This run uses the ASAP7 PDK with modified .lib files. The gates' delay, capacitance and power values were changed, so the results differ from those of the original ASAP7. The other PDK files (.lef, .gds, wire RC) are unchanged.

==> config.mk <==
export PLATFORM = asap7
export DESIGN_NAME = bcd_countdown_timer
export DESIGN_NICKNAME = d
export VERILOG_FILES = /design/src/rtl/bcd_countdown_timer.sv
export SDC_FILE = /design/constraint.sdc
export NUM_CORES = 1
export LEC_CHECK = 0
export BUFFER_PORTS_ARGS = -buffer_cell BUFx2_ASAP7_75t_R
export CAP_MARGIN = 10
export CORE_UTILIZATION = 48
export CORNER = WC
export DETAILED_ROUTE_END_ITERATION = 7
export MAX_ROUTING_LAYER = M5
export PLACE_DENSITY = 0.79
export SYNTH_ARGS = -nofsm -noshare
export SYNTH_HDL_FRONTEND = slang
export SYNTH_SLANG_ARGS = --single-unit
export WC_NLDM_LIB_FILES = /design/modified/asap7sc7p5t_AO_RVT_SS_nldm_211120.lib /design/modified/asap7sc7p5t_INVBUF_RVT_SS_nldm_220122.lib /design/modified/asap7sc7p5t_OA_RVT_SS_nldm_211120.lib /design/modified/asap7sc7p5t_SIMPLE_RVT_SS_nldm_211120.lib /design/modified/asap7sc7p5t_SEQ_RVT_SS_nldm_220123.lib
==> constraint.sdc <==
# times in ps, capacitances in fF
create_clock -name clk -period 480 [get_ports clk]
set_input_delay 96 -clock clk [delete_from_list [all_inputs] [get_ports clk]]
set_output_delay 96 -clock clk [all_outputs]
set_load 3 [all_outputs]
==> src/rtl/bcd_countdown_timer.sv <==
// Loadable BCD countdown timer for an M:SS.t display.
// A four-state FSM (IDLE/RUN/PAUSE/DONE) gates the external tick strobe `en`.
// Each accepted tick removes one tenth of a second from the count.
// Reaching 0:00.0 enters DONE and raises `expired`.
module bcd_countdown_timer #(
  parameter int DONE_PULSE = 1
) (
  input  logic       clk,
  input  logic       r,
  input  logic       en,
  input  logic       load,
  input  logic [3:0] set_q0,
  input  logic [7:0] set_qs,
  input  logic [3:0] set_qm,
  input  logic       start,
  input  logic       pause,
  output logic [3:0] q0,
  output logic [7:0] qs,
  output logic [3:0] qm,
  output logic       running,
  output logic       done,
  output logic       expired
);

  typedef enum logic [1:0] {IDLE, RUN, PAUSE, DONE} state_t;

  state_t     state;
  state_t     state_nxt;
  logic       exp_p;
  logic       count_zero;
  logic       last_tick;
  logic       tick;
  logic [3:0] dec_q0;
  logic [7:0] dec_qs;
  logic [3:0] dec_qm;

  // Clamp a preset digit to its largest legal BCD value.
  function automatic logic [3:0] sat_digit(input logic [3:0] d, input logic [3:0] max);
    return (d > max) ? max : d;
  endfunction

  assign count_zero = (q0 == 4'd0) && (qs == 8'h00) && (qm == 4'd0);
  // A tick is taken only in RUN, and only when neither load nor pause outranks it.
  assign tick       = (state == RUN) && en && !load && !pause;
  // The tick that takes 0:00.1 down to 0:00.0 also moves the FSM into DONE.
  assign last_tick  = tick && (qm == 4'd0) && (qs == 8'h00) && (q0 == 4'd1);

  // Borrow chain: each digit wraps to its maximum and borrows from the next digit up.
  always_comb begin
    dec_q0 = q0;
    dec_qs = qs;
    dec_qm = qm;
    if (q0 != 4'd0) begin
      dec_q0 = q0 - 4'd1;
    end else begin
      dec_q0 = 4'd9;
      if (qs[3:0] != 4'd0) begin
        dec_qs[3:0] = qs[3:0] - 4'd1;
      end else begin
        dec_qs[3:0] = 4'd9;
        if (qs[7:4] != 4'd0) begin
          dec_qs[7:4] = qs[7:4] - 4'd1;
        end else begin
          dec_qs[7:4] = 4'd5;
          dec_qm      = qm - 4'd1;
        end
      end
    end
  end

  // State register.
  always_ff @(posedge clk) begin
    if (r) state <= IDLE;
    else   state <= state_nxt;
  end

  // Next-state logic. Input priority is load > pause > start > en.
  always_comb begin
    state_nxt = state;
    if (load) begin
      state_nxt = IDLE;
    end else begin
      case (state)
        IDLE, PAUSE: if (!pause && start) state_nxt = count_zero ? DONE : RUN;
        RUN: begin
          if (pause)          state_nxt = PAUSE;
          else if (last_tick) state_nxt = DONE;
        end
        default: state_nxt = state;
      endcase
    end
  end

  // Registered one-cycle flag: high during the first cycle spent in DONE.
  always_ff @(posedge clk) begin
    if (r) exp_p <= 1'b0;
    else   exp_p <= (state_nxt == DONE) && (state != DONE);
  end

  // Digit registers: saturating preset load, or one decrement per accepted tick.
  always_ff @(posedge clk) begin
    if (r) begin
      q0 <= 4'd0;
      qs <= 8'h00;
      qm <= 4'd0;
    end else if (load) begin
      q0 <= sat_digit(set_q0, 4'd9);
      qs <= {sat_digit(set_qs[7:4], 4'd5), sat_digit(set_qs[3:0], 4'd9)};
      qm <= sat_digit(set_qm, 4'd9);
    end else if (tick) begin
      q0 <= dec_q0;
      qs <= dec_qs;
      qm <= dec_qm;
    end
  end

  // Status outputs are decoded from registered state only.
  always_comb begin
    running = (state == RUN);
    done    = (state == DONE);
    expired = (DONE_PULSE != 0) ? exp_p : (state == DONE);
  end

endmodule
==> asap7_excerpts/config.mk <==
# Some lines of asap7/config.mk
# A value set with ?= is a default, which the design's own settings replace.
export DONT_USE_CELLS          = *x1p*_ASAP7* *xp*_ASAP7*
export DONT_USE_CELLS          += SDF* ICG*
export IO_PLACER_H             ?= M4
export IO_PLACER_V             ?= M5
export MIN_ROUTING_LAYER       ?= M2
export MIN_CLK_ROUTING_LAYER   ?= M4
export MAX_ROUTING_LAYER       ?= M7
==> asap7_excerpts/tech.lef <==
# Some lines of asap7/lef/asap7_tech_1x_201209.lef
LAYER M2
  TYPE ROUTING ;
  DIRECTION HORIZONTAL ;
  WIDTH 0.018 ;
  PITCH 0.045 0.036 ;
END M2
LAYER M3
  TYPE ROUTING ;
  DIRECTION VERTICAL ;
  PITCH 0.036 ;
  WIDTH 0.018 ;
END M3
LAYER M4
  TYPE ROUTING ;
  DIRECTION HORIZONTAL ;
  PITCH 0.048 ;
  WIDTH 0.024 ;
END M4
LAYER M5
  TYPE ROUTING ;
  DIRECTION VERTICAL ;
  PITCH 0.048 ;
  WIDTH 0.024 ;
END M5
LAYER M6
  TYPE ROUTING ;
  DIRECTION HORIZONTAL ;
  PITCH 0.064 ;
  WIDTH 0.032 ;
END M6
LAYER M7
  TYPE ROUTING ;
  DIRECTION VERTICAL ;
  PITCH 0.064 ;
  WIDTH 0.032 ;
  TYPE ROUTING ;
  DIRECTION VERTICAL ;
END M7
# Some lines of asap7/lef/asap7sc7p5t_28_R_1x_220121a.lef
SITE asap7sc7p5t
  CLASS CORE ;
  SIZE 0.054 BY 0.270 ;
END asap7sc7p5t
==> asap7_excerpts/setRC.tcl <==
# Some lines of asap7/setRC.tcl
# Resistance in kohm and capacitance in fF, per um of wire. Final timing uses extracted values instead.
set_layer_rc -layer M2 -resistance 4.62311E-02 -capacitance 1.84542E-01
set_layer_rc -layer M3 -resistance 3.63251E-02 -capacitance 1.53955E-01
set_layer_rc -layer M4 -resistance 2.03083E-02 -capacitance 1.89434E-01
set_layer_rc -layer M5 -resistance 1.93005E-02 -capacitance 1.71593E-01
set_layer_rc -layer M6 -resistance 1.18619E-02 -capacitance 1.76146E-01
set_layer_rc -layer M7 -resistance 1.25311E-02 -capacitance 1.47030E-01
set_wire_rc -signal -resistance 3.23151E-02 -capacitance 1.73323E-01
set_wire_rc -clock -resistance 5.13971E-02 -capacitance 1.44549E-01
==> asap7_excerpts/modified/cells.lib <==
/* modified .lib: these are not the original PDK's values */
/* Excerpt of the modified library that the flow read. Cells: for some kinds of gate, the type with
   the most total area after synthesis of the first run. Some cells of the worst setup path after
   layout of the first run are included. Some of that path's arcs have their delay table, with only
   the index points near the path's slews and loads. The other tables are samples, cut to their
   first index points. Units and nominal conditions, the same in each file, are given once.
   Everything else is left out. */
/* /design/modified/asap7sc7p5t_AO_RVT_SS_nldm_211120.lib (modified) */
library (asap7sc7p5t_AO_RVT_SS_nldm_211120) {
  delay_model : table_lookup;
  capacitive_load_unit (1,ff);
  leakage_power_unit : "1pW";
  time_unit : "1ps";
  voltage_unit : "1V";
  nom_voltage : 0.63;
  lu_table_template (delay_template_7x7_x1) {
    variable_1 : input_net_transition;
    variable_2 : total_output_net_capacitance;
  }
  cell (AO21x1_ASAP7_75t_R) {
    area : 0.08748;
    leakage_power () {
      value : 2568.87;
    }
    pin (Y) {
      direction : output;
      function : "(A1 * A2) + (B)";
      timing () {
        related_pin : "A1";
        timing_sense : positive_unate;
        timing_type : combinational;
        cell_rise (delay_template_7x7_x1) {
          index_1 ("5, 10, 20");
          index_2 ("0.72, 1.44, 2.88");
          values ( \
            "26.4928, 32.1303, 42.5168", \
            "27.8486, 33.4894, 43.8744", \
            "30.4707, 36.0747, 46.4631" \
          );
        }
      }
    }
    pin (A1) {
      direction : input;
      capacitance : 0.622552;
      rise_capacitance : 0.622552;
      fall_capacitance : 0.613543;
    }
    pin (A2) {
      direction : input;
      capacitance : 0.639185;
      rise_capacitance : 0.638897;
      fall_capacitance : 0.639185;
    }
    pin (B) {
      direction : input;
      capacitance : 0.640261;
      rise_capacitance : 0.635663;
      fall_capacitance : 0.640261;
    }
  }
}
/* /design/modified/asap7sc7p5t_INVBUF_RVT_SS_nldm_220122.lib (modified) */
library (asap7sc7p5t_INVBUF_RVT_SS_nldm_211120) {
  lu_table_template (delay_template_7x7_x1) {
    variable_1 : input_net_transition;
    variable_2 : total_output_net_capacitance;
  }
  power_lut_template (power_template_7x7_x1) {
    variable_1 : input_transition_time;
    variable_2 : total_output_net_capacitance;
  }
  cell (BUFx3_ASAP7_75t_R) {
    area : 0.08748;
    leakage_power () {
      value : 2687.41;
    }
    pin (Y) {
      direction : output;
      function : "A";
      timing () {
        related_pin : "A";
        timing_sense : positive_unate;
        timing_type : combinational;
        cell_fall (delay_template_7x7_x1) {
          index_1 ("40, 80");
          index_2 ("1.44, 2.88");
          values ( \
            "50.7437, 55.3525", \
            "65.2584, 70.3092" \
          );
        }
      }
    }
    pin (A) {
      direction : input;
      capacitance : 0.599461;
      rise_capacitance : 0.599409;
      fall_capacitance : 0.599461;
    }
  }
  cell (INVx1_ASAP7_75t_R) {
    area : 0.04374;
    leakage_power () {
      value : 1173.88;
    }
    pin (Y) {
      direction : output;
      function : "!A";
      timing () {
        related_pin : "A";
        timing_sense : negative_unate;
        timing_type : combinational;
        cell_rise (delay_template_7x7_x1) {
          index_1 ("5, 10");
          index_2 ("0.72, 1.44, 2.88");
          values ( \
            "11.9232, 17.548, 28.6544", \
            "14.0466, 19.7101, 30.8293" \
          );
        }
      }
      internal_power () {
        related_pin : "A";
        rise_power (power_template_7x7_x1) {
          index_1 ("5, 10");
          index_2 ("0.72, 1.44");
          values ( \
            "0.084373, 0.0856755", \
            "0.0819611, 0.0838176" \
          );
        }
      }
    }
    pin (A) {
      direction : input;
      capacitance : 0.503526;
      rise_capacitance : 0.503526;
      fall_capacitance : 0.502957;
    }
  }
}
/* /design/modified/asap7sc7p5t_OA_RVT_SS_nldm_211120.lib (modified) */
library (asap7sc7p5t_OA_RVT_SS_nldm_211120) {
  lu_table_template (delay_template_7x7_x1) {
    variable_1 : input_net_transition;
    variable_2 : total_output_net_capacitance;
  }
  power_lut_template (power_template_7x7_x1) {
    variable_1 : input_transition_time;
    variable_2 : total_output_net_capacitance;
  }
  cell (OA21x2_ASAP7_75t_R) {
    area : 0.10206;
    leakage_power () {
      value : 3469;
    }
    pin (Y) {
      direction : output;
      function : "(A1 * B) + (A2 * B)";
      timing () {
        related_pin : "A1";
        timing_sense : positive_unate;
        timing_type : combinational;
        cell_fall (delay_template_7x7_x1) {
          index_1 ("20, 40, 80, 160");
          index_2 ("1.44, 2.88");
          values ( \
            "55.8428, 63.2731", \
            "62.4876, 69.869", \
            "73.276, 81.076", \
            "89.0674, 97.0434" \
          );
        }
      }
      timing () {
        related_pin : "A2";
        timing_sense : positive_unate;
        timing_type : combinational;
        cell_fall (delay_template_7x7_x1) {
          index_1 ("20, 40");
          index_2 ("1.44, 2.88, 5.76");
          values ( \
            "56.3461, 63.765, 75.9209", \
            "65.0289, 72.4105, 84.2307" \
          );
        }
      }
      internal_power () {
        related_pin : "B";
        when : "(!A1 * A2)";
        rise_power (power_template_7x7_x1) {
          index_1 ("5, 10, 20");
          index_2 ("1.44, 2.88, 5.76");
          values ( \
            "0.112876, 0.117835, 0.122455", \
            "0.111297, 0.116081, 0.12078", \
            "0.10863, 0.112962, 0.117654" \
          );
        }
      }
    }
    pin (A1) {
      direction : input;
      capacitance : 0.528395;
      rise_capacitance : 0.523581;
      fall_capacitance : 0.528395;
    }
    pin (A2) {
      direction : input;
      capacitance : 0.559212;
      rise_capacitance : 0.559212;
      fall_capacitance : 0.558409;
    }
    pin (B) {
      direction : input;
      capacitance : 0.547556;
      rise_capacitance : 0.547556;
      fall_capacitance : 0.541313;
    }
  }
  cell (OA31x2_ASAP7_75t_R) {
    area : 0.2187;
    pin (Y) {
      direction : output;
      function : "(A1 * B1) + (A2 * B1) + (A3 * B1)";
      timing () {
        related_pin : "A1";
        timing_sense : positive_unate;
        timing_type : combinational;
        cell_fall (delay_template_7x7_x1) {
          index_1 ("20, 40, 80, 160");
          index_2 ("2.88, 5.76, 11.52");
          values ( \
            "64.1918, 76.5338, 97.8771", \
            "69.1442, 81.4485, 102.809", \
            "76.8025, 89.4408, 111.119", \
            "86.3918, 99.7223, 121.949" \
          );
        }
      }
    }
    pin (A1) {
      direction : input;
      capacitance : 0.845785;
      rise_capacitance : 0.835535;
      fall_capacitance : 0.845785;
    }
    pin (A2) {
      direction : input;
      capacitance : 0.850171;
      rise_capacitance : 0.842297;
      fall_capacitance : 0.850171;
    }
    pin (A3) {
      direction : input;
      capacitance : 1.03421;
      rise_capacitance : 1.03421;
      fall_capacitance : 1.03098;
    }
    pin (B1) {
      direction : input;
      capacitance : 0.480143;
      rise_capacitance : 0.480143;
      fall_capacitance : 0.474271;
    }
  }
}
/* /design/modified/asap7sc7p5t_SIMPLE_RVT_SS_nldm_211120.lib (modified) */
library (asap7sc7p5t_SIMPLE_RVT_SS_nldm_211120) {
  lu_table_template (delay_template_7x7_x1) {
    variable_1 : input_net_transition;
    variable_2 : total_output_net_capacitance;
  }
  cell (AND3x1_ASAP7_75t_R) {
    area : 0.08748;
    leakage_power () {
      value : 1553.03;
    }
    pin (Y) {
      direction : output;
      function : "(A * B * C)";
      timing () {
        related_pin : "A";
        timing_sense : positive_unate;
        timing_type : combinational;
        cell_rise (delay_template_7x7_x1) {
          index_1 ("5, 10");
          index_2 ("0.72, 1.44, 2.88");
          values ( \
            "29.4503, 34.8078, 44.1021", \
            "30.562, 35.8879, 45.2088" \
          );
        }
      }
    }
    pin (A) {
      direction : input;
      capacitance : 0.488315;
      rise_capacitance : 0.486871;
      fall_capacitance : 0.488315;
    }
    pin (B) {
      direction : input;
      capacitance : 0.454908;
      rise_capacitance : 0.454908;
      fall_capacitance : 0.446766;
    }
    pin (C) {
      direction : input;
      capacitance : 0.454205;
      rise_capacitance : 0.454205;
      fall_capacitance : 0.444489;
    }
  }
  cell (NAND2x1_ASAP7_75t_R) {
    area : 0.08748;
    leakage_power () {
      value : 1091.29;
    }
    pin (Y) {
      direction : output;
      function : "(!A) + (!B)";
      timing () {
        related_pin : "A";
        timing_sense : negative_unate;
        timing_type : combinational;
        cell_rise (delay_template_7x7_x1) {
          index_1 ("5, 10, 20");
          index_2 ("0.72, 1.44");
          values ( \
            "14.1904, 18.69", \
            "15.7491, 20.2874", \
            "19.1029, 23.6136" \
          );
        }
      }
    }
    pin (A) {
      direction : input;
      capacitance : 0.906401;
      rise_capacitance : 0.906401;
      fall_capacitance : 0.874572;
    }
    pin (B) {
      direction : input;
      capacitance : 0.905955;
      rise_capacitance : 0.905865;
      fall_capacitance : 0.905955;
    }
  }
  cell (NOR2x1_ASAP7_75t_R) {
    area : 0.08748;
    leakage_power () {
      value : 1433.68;
    }
    pin (Y) {
      direction : output;
      function : "(!A * !B)";
      timing () {
        related_pin : "A";
        timing_sense : negative_unate;
        timing_type : combinational;
        cell_rise (delay_template_7x7_x1) {
          index_1 ("5, 10, 20");
          index_2 ("0.72, 1.44");
          values ( \
            "18.407, 24.5451", \
            "20.5614, 26.745", \
            "24.2909, 30.5208" \
          );
        }
      }
    }
    pin (A) {
      direction : input;
      capacitance : 0.817978;
      rise_capacitance : 0.79439;
      fall_capacitance : 0.817978;
    }
    pin (B) {
      direction : input;
      capacitance : 0.831419;
      rise_capacitance : 0.831419;
      fall_capacitance : 0.82992;
    }
  }
  cell (OR3x1_ASAP7_75t_R) {
    area : 0.08748;
    leakage_power () {
      value : 2030.94;
    }
    pin (Y) {
      direction : output;
      function : "(A) + (B) + (C)";
    }
    pin (A) {
      direction : input;
      capacitance : 0.527212;
      rise_capacitance : 0.527212;
      fall_capacitance : 0.526501;
    }
    pin (B) {
      direction : input;
      capacitance : 0.490467;
      rise_capacitance : 0.484137;
      fall_capacitance : 0.490467;
    }
    pin (C) {
      direction : input;
      capacitance : 0.490967;
      rise_capacitance : 0.48239;
      fall_capacitance : 0.490967;
    }
  }
  cell (OR4x1_ASAP7_75t_R) {
    area : 0.10206;
    pin (Y) {
      direction : output;
      function : "(A) + (B) + (C) + (D)";
      timing () {
        related_pin : "A";
        timing_sense : positive_unate;
        timing_type : combinational;
        cell_fall (delay_template_7x7_x1) {
          index_1 ("5, 10, 20");
          index_2 ("1.44, 2.88");
          values ( \
            "74.0441, 87.2199", \
            "74.646, 87.8747", \
            "76.8625, 90.1018" \
          );
        }
      }
    }
    pin (A) {
      direction : input;
      capacitance : 0.531828;
      rise_capacitance : 0.531828;
      fall_capacitance : 0.529123;
    }
    pin (B) {
      direction : input;
      capacitance : 0.489485;
      rise_capacitance : 0.483342;
      fall_capacitance : 0.489485;
    }
    pin (C) {
      direction : input;
      capacitance : 0.485619;
      rise_capacitance : 0.478029;
      fall_capacitance : 0.485619;
    }
    pin (D) {
      direction : input;
      capacitance : 0.503948;
      rise_capacitance : 0.494679;
      fall_capacitance : 0.503948;
    }
  }
  cell (XNOR2x2_ASAP7_75t_R) {
    area : 0.16038;
    leakage_power () {
      value : 3345.56;
    }
    pin (Y) {
      direction : output;
      function : "(A * B) + (!A * !B)";
      timing () {
        related_pin : "A";
        timing_sense : positive_unate;
        timing_type : combinational;
        when : "B";
        cell_rise (delay_template_7x7_x1) {
          index_1 ("5, 10, 20");
          index_2 ("1.44, 2.88, 5.76");
          values ( \
            "45.1163, 53.4425, 67.8287", \
            "46.9886, 55.3178, 69.7054", \
            "50.6789, 58.9928, 73.3849" \
          );
        }
      }
    }
    pin (A) {
      direction : input;
      capacitance : 1.07361;
      rise_capacitance : 1.07264;
      fall_capacitance : 1.07361;
    }
    pin (B) {
      direction : input;
      capacitance : 1.02196;
      rise_capacitance : 1.02196;
      fall_capacitance : 0.920641;
    }
  }
}
/* /design/modified/asap7sc7p5t_SEQ_RVT_SS_nldm_220123.lib (modified) */
library (asap7sc7p5t_SEQ_RVT_SS_nldm_220123) {
  lu_table_template (delay_template_7x7) {
    variable_1 : input_net_transition;
    variable_2 : total_output_net_capacitance;
  }
  power_lut_template (passive_power_template_7x1) {
    variable_1 : input_transition_time;
  }
  cell (DFFHQNx1_ASAP7_75t_R) {
    area : 0.2916;
    leakage_power () {
      value : 3085.28;
    }
    pin (QN) {
      direction : output;
      function : "IQN";
      timing () {
        related_pin : "CLK";
        timing_sense : non_unate;
        timing_type : rising_edge;
        cell_fall (delay_template_7x7) {
          index_1 ("20, 40, 80");
          index_2 ("1.44, 2.88, 5.76");
          values ( \
            "97.5611, 112.997, 135.479", \
            "105.618, 121.057, 143.543", \
            "118.162, 133.595, 156.079" \
          );
        }
      }
    }
    pin (CLK) {
      direction : input;
      capacitance : 0.388575;
      rise_capacitance : 0.388513;
      fall_capacitance : 0.388575;
      internal_power () {
        when : "(!D * !QN)";
        fall_power (passive_power_template_7x1) {
          index_1 ("5, 10");
          values ( \
            "0.401659, 0.399787" \
          );
        }
      }
    }
    pin (D) {
      direction : input;
      capacitance : 0.456512;
      rise_capacitance : 0.456512;
      fall_capacitance : 0.451232;
    }
    ff (IQN,IQNN) {
      clocked_on : "CLK";
      next_state : "!D";
    }
  }
}
(results with the modified .lib)
* Word level (Yosys, flattened, before mapping)
Cells that the tools add are included.
** Word-level totals
- Output and inout port bits :: 19
- Bits of input ports :: 22
- Latch bits :: 0
- RAM bits :: 0
- Memories :: 0
- Register bits after elaboration :: 19
- Bits in read-only memories :: 0
** Cells by class
- Bitwise gates (word level) :: 0
- Order comparisons :: 4
- Mux-type cells :: 24
- Reduce and logical (&&, ||, !) cells :: 24
- Add/sub/neg operators :: 4
- $mul :: 0
- Divide/modulo/power cells :: 0
- Eq/ne operators :: 9
- Shifts and indexed selects :: 0
** Operators by type and width (count)
- two-way mux 4 bit :: 15
- two-way mux 8 bit :: 3
- subtractor 4 x 1 -> 4 bit, second input constant :: 4
- greater-than comparator 4 bit, second input constant :: 3
- nonzero test 4 bit :: 3
- logical AND 1 bit :: 10
- two-way mux 2 bit :: 5
- zero test 4 bit :: 2
- zero test 8 bit :: 1
- inequality test 2 bit, second input constant :: 4
- equality test 2 bit, second input constant :: 3
- equality test 4 x 1 -> 1 bit, second input constant :: 1
- greater-than comparator 4 x 3 -> 1 bit, second input constant :: 1
- case mux 2 bit (2 select lines) :: 1
- AND reduction 4 bit :: 1
- AND reduction 3 bit :: 1
- equality test 2 x 1 -> 1 bit, second input constant :: 1
- zero test 1 bit :: 2
- zero test 2 bit :: 1
- AND reduction 2 bit :: 1
- nonzero test 2 bit :: 1
- OR reduction 2 bit :: 1

* Depth between registers and ports, before layout
Gate-level depths: netlist of the first run.
- Depth in word-level cells :: 13
- Depth in mapped cells :: 7
- Gate-level depth less buffers :: 5

* Worst setup path before layout of the first run
Ideal clock, no wire load.
- Path kind :: register to register
- Start :: register state[1]
- End :: register qm[0]
- Arrival :: 429.6 ps
- Setup slack :: 17.1 ps
- Clock period less this slack :: 462.9 ps
- Cell stages (with the launch flop) :: 7
- Required time :: 446.7 ps
- Path buffers :: 1
- Cells stage by stage :: DFFHQNx1 > INVx2 > OR4x1 > OA31x2 > NAND2x1 > OA211x2 > BUFx3
** Between the ends
- Word-level cells in the longest chain between the ends :: 6
** Ends and longest elaborated chain
- start: declaration :: line 27 : state_t state;
- start signal: assignment :: line 74 : else state <= state_nxt;
- equality test 2 x 1 -> 1 bit :: line 44 : assign tick = (state == RUN) && en && !load && !pause;
- logical AND 1 bit (3 in series) :: line 44
- nonzero test 2 bit (no source line)
- AND reduction 4 bit (no source line)
- end signal: assignment :: line 109 : qm <= sat_digit(set_qm, 4'd9);
- end signal: assignment :: line 113 : qm <= dec_qm;
- end: declaration :: line 19 : output logic [3:0] qm,
Every way passes these cells.
A chain may end at the register's enable or synchronous reset.

* Worst setup path in the final report of the first run
- Start :: register state[0]
- End :: register qm[3]
The elaborated chain is that of the path after synthesis.

* The excerpt's cells in the synthesized netlist of the first run
** Cells by type
- DFFHQNx1 :: count 19, area of all instances 5.540 sq um
- OA21x2 :: count 17, area of all instances 1.735 sq um
- INVx1 :: count 26, area of all instances 1.137 sq um
- NAND2x1 :: count 12, area of all instances 1.050 sq um
- AND3x1 :: count 9, area of all instances 0.787 sq um
- OR3x1 :: count 9, area of all instances 0.787 sq um
- AO21x1 :: count 8, area of all instances 0.700 sq um
- BUFx3 :: count 8, area of all instances 0.700 sq um
- NOR2x1 :: count 6, area of all instances 0.525 sq um
- XNOR2x2 :: count 2, area of all instances 0.321 sq um
- OA31x2 :: count 1, area of all instances 0.219 sq um
- OR4x1 :: count 1, area of all instances 0.102 sq um
- types not in the excerpt (15) :: count 51, area of all instances 5.526 sq um
- all cells :: count 169, area of all instances 19.129 sq um

* Slew, load and delay along the final worst setup path of the first run
With extracted wires. A load is pins plus wire; the timer also models wire resistance, so a delay can differ from the table's value at that load.
** Launch
- Path kind :: register to register
- Launch clock arrival :: 95.0 ps
** Arcs
- DFFHQNx1 :: pins CLK to QN, transitions rise to fall, wire delay to the input 0.0 ps, slew at the input 72.0 ps, load 2.43 fF, arc delay 126.1 ps, arrival at the output 221.1 ps
- BUFx3 :: pins A to Y, transitions fall to fall, wire delay to the input 0.2 ps, slew at the input 60.3 ps, load 1.36 fF, arc delay 57.8 ps, arrival at the output 279.1 ps
- OR4x1 :: pins A to Y, transitions fall to fall, wire delay to the input 0.2 ps, slew at the input 19.2 ps, load 1.99 fF, arc delay 81.7 ps, arrival at the output 360.9 ps
- OA31x2 :: pins A1 to Y, transitions fall to fall, wire delay to the input 0.3 ps, slew at the input 47.5 ps, load 6.64 fF, arc delay 85.7 ps, arrival at the output 446.8 ps
- OA21x2 :: pins A1 to Y, transitions fall to fall, wire delay to the input 0.9 ps, slew at the input 66.5 ps, load 0.64 fF, arc delay 65.4 ps, arrival at the output 513.1 ps
- OA21x2 :: pins A2 to Y, transitions fall to fall, wire delay to the input 0.1 ps, slew at the input 21.1 ps, load 0.63 fF, arc delay 52.6 ps, arrival at the output 565.7 ps
** End of the path
- Arrival :: 565.8 ps
- Required time :: 577.6 ps
- Setup slack :: 11.8 ps

(results with the modified .lib)
==> results of run 1 <==
==> flip-flops by register name, indices dropped and copies added (netlist names) <==
signal   count
qs           8
q0           4
qm           4
state        2
expired      1
==> critical path, delay by kind of cell (launching register included) <==
kind,cells,cell delay (ps)
buffers and inverters,1,58
and+or+nand+nor,1,82
DFF,1,126
AOI/OAI and AO/OA,3,204
==> layout make-up <==
type                            count  area, µm²
Clock buffer                        3      0.219
Clock inverter                      1     0.0875
Fill cell                         235       15.2
Inverter                           29       1.31
Multi-Input combinational cell    107       11.0
Sequential cell                    19       5.54
Tap cell                           46       1.34
Timing Repair Buffer               57       4.20
==> final timing paths <==
check / start / endpoint / slack (ps) / depth (start not counted)
worst max-delay path: state[0]$_SDFF_PP0_ / qm[3]$_SDFFE_PP0P_ / 12 / 5
worst min-delay path: r / qs[1]$_SDFFE_PP0P_ / 19 / 2
worst min register to register: qm[2]$_SDFFE_PP0P_ / qm[2]$_SDFFE_PP0P_ / 111 / 2
worst max register to register: state[0]$_SDFF_PP0_ / qm[3]$_SDFFE_PP0P_ / 12 / 5
==> placed cells by master (no fill, tap or decap) <==
cell and n:
OAI21x1 4, NOR2x1 6, AND5x1 2, INVx1 26, OA21x2 17, INVx4 1, AO21x1 8, OA31x2 1
AND2x2 8, AO22x1 1, NOR3x1 1, AND4x1 7, AND3x1 9, OR3x1 9, AOI211x1 1, BUFx2 57
OR4x1 1, OA211x2 11, AOI21x1 3, BUFx3 3, DFFHQNx1 19, XNOR2x2 2, AO32x1 2, NAND2x1 12
AO31x2 1, OR2x2 1, INVx2 3
==> kinds of logic after synthesis <==
kind of cell | count (synthesis) | synth area share
AND/OR/NAND/NOR | 56 | 0.269
AO/OA/AOI/OAI | 49 | 0.289
buffers and inverters | 43 | 0.136
flip-flops | 19 | 0.290
XOR/XNOR | 2 | 0.0168
==> per-layer routing <==
layer,up-vias,track usage
M4,28,0.0201
M2,868,0.160
M6,0,-
M5,0,0.0346
M3,89,0.139
M7,-,-
M1,666,-
==> power by group through the flow <==
stage                     Combinational [mW]  Clock (mW)  Sequential, mW
after global routing                  0.0299      0.0179          0.0369
final                                 0.0285      0.0164          0.0367
after CTS                             0.0284      0.0166          0.0367
after global placement                0.0281           0          0.0380
after floorplan                       0.0215           0          0.0382
after detailed placement              0.0283           0          0.0380
==> through the flow <==
stage / instances / total power [mW]
floorplan: 169 / 0.0598
global placement: 256 / 0.0661
detailed placement: 256 / 0.0663
CTS: 260 / 0.0818
global route: 262 / 0.0847
finish: 262 / 0.0817
==> what timing repair did <==
action | in CTS | in global routing
setup endpoints to repair | 0 | 2
resized for setup | 0 | 1
setup buffers | 0 | 2
==> Implementation_results.wiki, run 1 <==
{| class="wikitable"
! Metric !! Value
|-
| Status || finished clean
|-
| Post-placement cell area || 23.2 µm²
|-
| Max incr delay on CP || approximately 130 ps
|-
| Final Hold Slack || between 15 and 20 ps
|-
| Number of global-route vias before repair || about 1,600
|-
| First-pass GRT wire length || between 600 and 700 µm
|-
| Setup-failing EPs final || 0
|-
| Core outline area || about 39 µm²
|-
| Critical path cell sequence || BUFx3 -> OR4x1 -> OA31x2 -> OA21x2 -> OA21x2
|-
| CP required || ~580 ps
|-
| Global-route usage over all layers || 0.0943
|-
| Nets in the synthesized netlist || about 190
|-
| Area growth from synthesis to layout || 23.9%
|-
| # nets final || around 240
|-
| Amount of wire on M4 after detailed routing || about 31 µm
|-
| Category of the most critical setup path || flop to flop
|-
| Routed wire length per instance || approximately 1.5 µm
|-
| Clock slew at reported path FFs || around 72 ps
|-
| Count of final hold-check violations || 0
|-
| Bufs on Longest Clock Path || 2
|-
| Fraction of the yosys area taken by sequential cells || 0.290
|-
| Worst hold path class || primary input to flop
|-
| Count of routing violations after the opening detailed-route iteration || 31
|-
| Rows || 23
|-
| Sequential Power Share || 0.449
|-
| Combinational share of power || 0.349
|-
| Netlist area before placement || about 19 µm²
|-
| Cell taking the most area after synthesis || DFFHQNx1
|-
| Worst setup slack before clock tree synthesis || 18.7 ps
|-
| Routability congestion estimate || ~0.57
|-
| Via count || around 1,700
|-
| Min Clock Period, post-route || 468 ps
|-
| Starting density of the core || 0.492
|-
| Fin util || 0.609
|-
| Die outline height || 8.31 µm
|-
| Top cells by count, synth || INVx1 (26), DFFHQNx1 (19), OA21x2 (17)
|-
| Post-route fraction of the period consumed by the critical path || 0.975
|-
| Slowest CP cell || DFFHQNx1
|-
| Vias/cell || about 6.3
|-
| Syn avg cell area || 0.113 µm²
|-
| Clock latency reported for the late side of the worst-skew pair || approximately 95 ps
|-
| Gr ovfl total || 0
|-
| Switching portion of total power || 0.342
|-
| Net switching power of the design || 28.0 µW
|-
| Number of levels in the clock H-tree || 1
|-
| Highest metal layer with signal wires || M5
|-
| Worst-case clock skew || 9.06 ps
|-
| Element type at the critical path end || flop
|-
| Power Density || around 3400 nW/µm²
|-
| Internal portion of total power || 53.4 µW
|-
| Total negative slack for setup checks || 0 ps
|-
| Most used standard cell by instance count after synthesis || INVx1
|-
| Largest net degree at the start of global routing || 13
|-
| Maximum fanout along the worst path || 8
|-
| Share of final-layout standard cells stronger than drive strength 1 || 0.486
|-
| Fmax || 2140 MHz
|-
| CTS Buf Count || 3
|-
| Full die area || about 69 µm²
|-
| Floorplan die width || about 8.3 µm
|-
| Worst max-slew margin expressed relative to the limit || 0.677
|-
| Library cell used as clock root buffer || BUFx2
|-
| Count of boundary I/O pins || a little over 40
|-
| Clock sinks || 19
|-
| Clock group share of total power || 0.201
|-
| Leakage power total || 334 nW
|-
| Remaining number of nets flagged by the antenna check after routing || 0
|-
| Top_reg_cell synth || DFFHQNx1
|-
| DRT Wirelength || just under 400 µm
|-
| Number of warning messages in the yosys log || 1
|-
| Placed wire-length estimate || between 300 and 400 µm
|-
| Number of search-and-repair iterations in the first detailed-routing pass || 2
|-
| Total non-filler cell area in the finished layout || 23.7 µm²
|-
| Reported max-cap violation count || 0
|-
| Number of instances in the synthesized netlist || about 170
|-
| Final setup margin || ~12 ps
|-
| Distinct cells, synth || 27
|-
| Worst Tran Pin Value || ~100 ps
|-
| Dominant cell type by count on the critical path || OA21x2
|-
| Number of hold-repair buffers added at the cts stage || 0
|-
| Sum of M3 wire segment lengths after detailed routing || 182 µm
|-
| Crit path DAT || roughly 570 ps
|-
| Leading post-synthesis cells by cell area || DFFHQNx1 (29%), OA21x2 (9.1%), OA211x2 (6.7%), INVx1 (5.9%), NAND2x1 (5.5%)
|-
| Portion of synthesized cell area occupied by the leading cell type || 0.290
|-
| IR Drop Worst-Case VDD || about 1.1 mV
|-
| Count of input and output buffers || 40
|-
| Worst setup SP type || flop
|-
| Number of antenna diodes || 0
|-
| Final max-slew violation count || 0
|-
| Detailed-route DRC error count || 0
|-
| Ys async rst share || 0
|-
| Clock tree from TritonCTS || built
|-
| Length of routed wiring on M2 || around 150 µm
|-
| #FFs+latches synth || 19
|}
(Power assumes the default switching activity.)
==> inputs of run 2 (changes only) <==
--- a/config.mk
+++ b/config.mk
@@ -7,6 +7,7 @@
 export LEC_CHECK = 0
 export BUFFER_PORTS_ARGS = -buffer_cell BUFx2_ASAP7_75t_R
 export CAP_MARGIN = 10
+export CORE_ASPECT_RATIO = 0.6
 export CORE_UTILIZATION = 48
 export CORNER = WC
 export DETAILED_ROUTE_END_ITERATION = 7
(results with the modified .lib)
==> run 2 against run 1 <==
Against the previous run:
- worst hold slack better by 2.3 ps
- cell area is 1.7% lower
- first-iteration DRC count is 39% higher
- critical path depth decreased by 2
- cell count decreased by 5.7%
- clock power grew 30%
- register-to-register slack improved by 11 ps
- fmax rose by 0.41%
- largest power group unchanged
- total power grew 6.1%
- die area increased by 1.2%
- highest routed layer unchanged
==> Implementation_results.wiki, run 2 (synthesis gave the netlist of run 1 again) <==
{| class="wikitable"
! Metric !! Value
|-
| Vias/cell || 6.59 (+4.6%)
|-
| Final max-slew violation count || 0 (unchanged)
|-
| Final setup margin || 13.7 ps (+1.90 ps)
|-
| Count of boundary I/O pins || 41 (unchanged)
|-
| Placed wire-length estimate || 328 µm (+3.8%)
|-
| Count of routing violations after the opening detailed-route iteration || 43 (+39%)
|-
| Worst setup SP type || flop
|-
| Number of levels in the clock H-tree || 1 (unchanged)
|-
| Max incr delay on CP || 121 ps (-5 ps)
|-
| Largest net degree at the start of global routing || 12 (-1)
|-
| Full die area || 69.9 µm² (+1.2%)
|-
| Area growth from synthesis to layout || 21.8%
|-
| Slowest CP cell || DFFHQNx1
|-
| Detailed-route DRC error count || 0 (unchanged)
|-
| Worst max-slew margin expressed relative to the limit || 0.730 (+0.0529)
|-
| Die outline height || 6.89 µm (-17%)
|-
| Library cell used as clock root buffer || BUFx2
|-
| Routability congestion estimate || 0.598 (+5.1%)
|-
| Routed wire length per instance || 1.65 µm (+11%)
|-
| Floorplan die width || 10.1 µm (+22%)
|-
| Hold Path Depth || 2 (unchanged)
|-
| CTS Buf Count || 3 (unchanged)
|-
| Commonest cells after routing, fill and taps aside || BUFx2 (54), INVx1 (26), DFFHQNx1 (19)
|-
| Setup-failing EPs final || 0 (unchanged)
|-
| Clock slew at reported path FFs || 68 ps (-4 ps)
|-
| Number of antenna diodes || 0 (unchanged)
|-
| Element type at the critical path end || primary output
|-
| Status || finished clean
|-
| Worst hold path class || primary input to flop
|-
| Number of search-and-repair iterations in the first detailed-routing pass || 2 (unchanged)
|-
| Bufs on Longest Clock Path || 2 (unchanged)
|-
| DRT Wirelength || 407 µm (+4.6%)
|-
| Number of global-route vias before repair || 1,587 (+0.32%)
|-
| Via count || 1,628 (-1.4%)
|-
| Rows || 17 (-26%)
|-
| Critical path cell sequence || BUFx2 -> AND2x2 -> BUFx2
|-
| Number of hold-repair buffers added at the cts stage || 0 (unchanged)
|-
| Share of final-layout standard cells stronger than drive strength 1 || 0.479 (-0.00724)
|-
| First-pass GRT wire length || 684 µm (+5.9%)
|-
| Area taken by flip-flops and latches || 5.54 µm² (unchanged)
|-
| Worst hold start || r
|-
| Power Density || 3720 nW/µm² (+7.9%)
|-
| Total negative slack for setup checks || 0 ps (unchanged)
|-
| Length of routed wiring on M2 || 169 µm (+13%)
|-
| Fmax || 2140 MHz (+0.41%)
|-
| Gr ovfl total || 0 (unchanged)
|-
| RSZ-0062 raised after global routing || false
|-
| Global-route usage over all layers || 0.0962 (+0.00188)
|-
| IR Drop Worst-Case VDD || 1.06 mV (-2.2%)
|-
| # nets final || 236 (-1.3%)
|-
| Reg with most FFs || qs
|-
| Worst-case clock skew || 7.44 ps (-1.62 ps)
|-
| Reported max-cap violation count || 0 (unchanged)
|-
| Worst r2r src || state[1]$_SDFF_PP0_
|-
| Clock sinks || 19 (unchanged)
|-
| Fill cell instance count of the final layout || 197 (-16%)
|-
| Core outline area || 37.2 µm² (-4.4%)
|-
| Start point of the critical path || state[1]$_SDFF_PP0_
|-
| Worst setup slack before clock tree synthesis || 6.50 ps (-12.2 ps)
|-
| CP required || 384 ps (-194 ps)
|-
| Count of input and output buffers || 40 (unchanged)
|-
| Starting density of the core || 0.515 (+0.0228)
|-
| Area occupied by multi-input gates || 11.0 µm² (unchanged)
|-
| Number of flip-flops in the largest register || 8 (unchanged)
|-
| Sum of M3 wire segment lengths after detailed routing || 179 µm (-1.6%)
|-
| Amount of wire on M4 after detailed routing || 40 µm (+29%)
|-
| Clock latency reported for the late side of the worst-skew pair || 96 ps (about the same)
|-
| Remaining number of nets flagged by the antenna check after routing || 0 (unchanged)
|-
| Category of the most critical setup path || flop to primary output
|-
| Maximum fanout along the worst path || 4 (-4)
|-
| Most common library cell in the layout ignoring fill and taps || BUFx2
|-
| Top flop regs || qs: 8 flops, q0: 4 flops, qm: 4 flops
|-
| Dominant cell type by count on the critical path || BUFx2
|-
| Number of cells on the worst reg-to-reg path || 6 (+1)
|-
| Count of final hold-check violations || 0 (unchanged)
|-
| Clock tree from TritonCTS || built
|-
| Min Clock Period, post-route || 466 ps (-1.90 ps)
|-
| Post-route fraction of the period consumed by the critical path || 0.971 (-0.00396)
|-
| Crit path DAT || 370 ps (-196 ps)
|-
| Flop2flop setup slack || 23 ps (+11 ps)
|-
| Leakage power total || 334 nW (about the same)
|-
| Worst Tran Pin Value || 86.3 ps (-16.9 ps)
|}
## run 2: cell count changes in the layout (fill, tap and decap cells not counted)
cell / previous run / this run
BUFx10: 0 / 1
BUFx2: 57 / 54
BUFx3: 3 / 2
BUFx6f: 0 / 1
INVx4: 1 / 0
## run 2: cell type report
type	count	share of cell area
Sequential cell	19	0.238
Timing Repair Buffer	54	0.173
Multi-Input combinational cell	107	0.472
Inverter	29	0.0563
Tap cell	34	0.0426
Clock buffer	4	0.0181
## run 2: path summary, 6_finish.rpt
kind,endpoint
worst max-delay path,running
worst min register to register,qm[2]$_SDFFE_PP0P_
worst min-delay path,qs[1]$_SDFFE_PP0P_
worst max register to register,qs[0]$_SDFFE_PP0P_
## run 2: worst max-delay path, delay by kind of cell, from the launching register on
kind | cells | cell delay [ps]
buffers and inverters | 2 | 118
DFF | 1 | 121
and+or+nand+nor | 1 | 34
## run 2: stage by stage
stage                     hold WS [ps]  cells  utilization  cell area (µm²)  total power [mW]
after floorplan                   85.0    169            -             19.1            0.0598
after global placement             110    242        0.613             22.8            0.0660
after detailed placement           111    242        0.613             22.8            0.0664
after CTS                         21.4    246        0.624             23.2            0.0871
after global routing              19.6    247        0.627             23.3            0.0896
final                             21.6    247        0.627             23.3            0.0867
## run 2: repair_timing
action                                  in CTS  in global routing
resized for setup                            0                  2
endpoints found under the setup margin       0                  2
setup buffers                                0                  1
## run 2: power breakdown
part	switching, mW	internal [mW]	total (mW)
Combinational	0.0151	0.0132	0.0286
Sequential	0.00171	0.0350	0.0367
Clock	0.0112	0.0102	0.0214
## run 2: routing by layer
| metal | GRT usage | share of wire | vias to the layer above |
|---|---|---|---|
| M3 | 0.133 | 0.44 | 104 |
| M7 | - | 0 | - |
| M6 | - | 0 | 0 |
| M5 | 0.0280 | 0.044 | 0 |
| M1 | - | - | 660 |
| M4 | 0.0226 | 0.098 | 22 |
| M2 | 0.178 | 0.42 | 842 |
==> inputs of run 3 (changes only) <==
--- a/config.mk
+++ b/config.mk
@@ -8,11 +8,11 @@
 export BUFFER_PORTS_ARGS = -buffer_cell BUFx2_ASAP7_75t_R
 export CAP_MARGIN = 10
 export CORE_ASPECT_RATIO = 0.6
-export CORE_UTILIZATION = 48
+export CORE_UTILIZATION = 53
 export CORNER = WC
 export DETAILED_ROUTE_END_ITERATION = 7
 export MAX_ROUTING_LAYER = M5
-export PLACE_DENSITY = 0.79
+export PLACE_DENSITY = 0.82
 export SYNTH_ARGS = -nofsm -noshare
 export SYNTH_HDL_FRONTEND = slang
 export SYNTH_SLANG_ARGS = --single-unit
==> constraint.sdc (replaced) <==
# times in ps, capacitances in fF
create_clock -name clk -period 520 [get_ports clk]
set_input_delay 104 -clock clk [delete_from_list [all_inputs] [get_ports clk]]
set_output_delay 104 -clock clk [all_outputs]
set_load 3 [all_outputs]
(results with the modified .lib)
==> run 3 against run 2 <==
Against the previous run:
- via count down 0.43%
- setup slack better by 14 ps
- register-to-register slack better by 5 ps
- non-clock buffer count down 11
- combinational power down 14%
- cell count down 5.3%
- critical path type is now flop to flop
==> Implementation_results.wiki, run 3 (synthesis gave the netlist of run 1 again) <==
{| class="wikitable"
! Metric !! Value
|-
| Library cell used as clock root buffer || BUFx2
|-
| Top flop regs || qs: 8 flops, q0: 4 flops, qm: 4 flops
|-
| Remaining number of nets flagged by the antenna check after routing || 0 (unchanged)
|-
| Count of final hold-check violations || 0 (unchanged)
|-
| Reg with most FFs || qs
|-
| Count of routing violations after the opening detailed-route iteration || 58 (+35%)
|-
| # nets final || 225 (-4.7%)
|-
| Sum of M3 wire segment lengths after detailed routing || 174 µm (-2.8%)
|-
| Leakage power total || 320 nW (-4.0%)
|-
| Detailed-route DRC error count || 0 (unchanged)
|-
| Number of levels in the clock H-tree || 1 (unchanged)
|-
| Worst Tran Pin Value || 149 ps (+63.1 ps)
|-
| Floorplan die width || 9.76 µm (-3.9%)
|-
| Gr ovfl total || 0 (unchanged)
|-
| Flop2flop setup slack || 28 ps (+5 ps)
|-
| Die outline height || 6.65 µm (-3.4%)
|-
| Rows || 16 (-1)
|-
| Count of input and output buffers || 40 (unchanged)
|-
| Bufs on Longest Clock Path || 2 (unchanged)
|-
| CTS Buf Count || 3 (unchanged)
|-
| Slowest CP cell || DFFHQNx1
|-
| Routed wire length per instance || 1.69 µm (+2.7%)
|-
| Number of search-and-repair iterations in the first detailed-routing pass || 2 (unchanged)
|-
| Worst hold start || r
|-
| Max incr delay on CP || 149 ps (+27 ps)
|-
| Category of the most critical setup path || flop to flop
|-
| Vias/cell || 6.93 (+5.1%)
|-
| Starting density of the core || 0.573 (+0.0589)
|-
| Worst-case clock skew || 9.01 ps (+1.57 ps)
|-
| Setup-failing EPs final || 0 (unchanged)
|-
| CP required || 593 ps (+209 ps)
|-
| Reported max-cap violation count || 0 (unchanged)
|-
| DRT Wirelength || 396 µm (-2.7%)
|-
| Fmax || between 2000 and 2500 MHz
|-
| Clock slew at reported path FFs || 71 ps (+3 ps)
|-
| Number of global-route vias before repair || 1,520 (-4.2%)
|-
| Number of flip-flops in the largest register || 8 (unchanged)
|-
| Total stage count of the critical path || 5 (+2)
|-
| Post-CTS Setup Repair Bufs || 0 (unchanged)
|-
| Share of final-layout standard cells stronger than drive strength 1 || 0.450 (-0.0284)
|-
| Count of boundary I/O pins || 41 (unchanged)
|-
| Full die area || 64.9 µm² (-7.2%)
|-
| Reg2reg end || qs[2]$_SDFFE_PP0P_
|-
| Most common library cell in the layout ignoring fill and taps || BUFx2
|-
| Area growth from synthesis to layout || 17.1%
|-
| Number of antenna diodes || 0 (unchanged)
|-
| Global-route usage over all layers || 0.0995 (+0.00326)
|-
| Total negative slack for setup checks || 0 ps (unchanged)
|-
| Element type at the critical path end || flop
|-
| Worst max-slew margin expressed relative to the limit || 0.533 (-0.197)
|-
| Clock sinks || 19 (unchanged)
|-
| Fin util || 0.672 (+0.0451)
|-
| RSZ-0062 raised after global routing || false
|-
| Power Density || 3530 nW/µm² (-5.2%)
|-
| Destination of the worst hold path || qs[1]$_SDFFE_PP0P_
|-
| IR Drop Worst-Case VDD || 1.06 mV (+0.10%)
|-
| Family with the most delay on the worst path || compound AO/OA/AOI/OAI gates
|-
| Worst r2r src || state[0]$_SDFF_PP0_
|-
| Amount of wire on M4 after detailed routing || 31 µm (-23%)
|-
| Hold Path Depth || 2 (unchanged)
|-
| Critical path cell sequence || INVx2 -> AND5x1 -> AO21x1 -> OA211x2 -> OA21x2
|-
| Status || finished clean
|-
| Placed wire-length estimate || 307 µm (-6.1%)
|-
| Clock latency reported for the late side of the worst-skew pair || 97 ps (about the same)
|-
| Layout Cells excl Fill || 234 (-5.3%)
|-
| Maximum fanout along the worst path || 8 (+4)
|-
| Worst path buffer plus inverter count || 1 (-1)
|-
| Clock tree from TritonCTS || built
|-
| Min Clock Period, post-route || approximately 490 ps
|-
| Number of hold-repair buffers added at the cts stage || 0 (unchanged)
|-
| Post-route fraction of the period consumed by the critical path || 0.947
|-
| Worst hold path class || primary input to flop
|-
| Number of gates resized after cts || 0 (unchanged)
|-
| Core outline area || 33.4 µm² (-10%)
|-
| Length of routed wiring on M2 || 166 µm (-1.8%)
|-
| First-pass GRT wire length || 641 µm (-6.3%)
|-
| Final max-slew violation count || 0 (unchanged)
|-
| Post-layout power || 79.1 µW (-8.8%)
|-
| Commonest cells after routing, fill and taps aside || BUFx2 (45), INVx1 (26), DFFHQNx1 (19)
|-
| Worst setup SP type || flop
|-
| Crit path DAT || 565 ps (+195 ps)
|-
| Via count || 1,621 (-0.43%)
|-
| Largest net degree at the start of global routing || 20 (+8)
|-
| Routability congestion estimate || 0.573 (-4.2%)
|-
| Number of cells on the worst reg-to-reg path || 5 (-1)
|-
| Placed cell count || 230 (-5.0%)
|}
-- run 3: cell types whose count changed in the layout (fill, tap and decap cells not counted) --
cell	delta
BUFx2	-9
BUFx3	-2
-- run 3: worst register-to-register path, delay by kind of cell (launching register included) --
family                 cells  stage delay [ps]
buffers and inverters      1               41
flip-flops                 1              149
AO/OA/AOI/OAI              3              210
AND/OR/NAND/NOR            1               69
-- run 3: routing by layer --
| layer | track usage | part of all wire |
|---|---|---|
| M7 | - | 0 |
| M6 | - | 0 |
| M5 | 0.0350 | 0.061 |
| M4 | 0.0214 | 0.078 |
| M3 | 0.145 | 0.44 |
| M2 | 0.172 | 0.42 |
-- run 3: area by class of cell --
type | instances | area, µm²
clock buffer | 4 | 0.423
fill | 190 | 10.9
inverter | 29 | 1.31
multi-input combinational | 107 | 11.0
sequential | 19 | 5.54
tap | 32 | 0.933
timing repair buffer | 43 | 3.21
-- run 3: how the worst max path moves through the flow --
stage,from,to
6_report,state[0]$_SDFF_PP0_,qs[2]$_SDFFE_PP0P_
5_1_grt,state[0]$_SDFF_PP0_,qs[2]$_SDFFE_PP0P_
4_1_cts,state[0]$_SDFF_PP0_,qs[2]$_SDFFE_PP0P_
3_5_place_dp,pause,qs[2]$_SDFFE_PP0P_
3_3_place_gp,pause,qs[2]$_SDFFE_PP0P_
2_1_floorplan,state[1]$_SDFF_PP0_,qm[0]$_SDFFE_PP0P_
-- run 3: per-stage QoR --
stage	setup WS, ps	cell area (µm²)	hold WS, ps
2_1_floorplan	57.1	19.1	93.0
3_3_place_gp	44.5	22.0	111
3_5_place_dp	35.8	22.0	112
4_1_cts	29.6	22.4	31.4
5_1_grt	17.3	22.4	27.2
6_report	27.6	22.4	31.1
-- run 3: power breakdown --
part	internal (mW)	leakage (nW)	switching (mW)
Sequential	0.0323	50.9	0.00219
Combinational	0.0115	263	0.0130
Clock	0.00944	6.72	0.0103
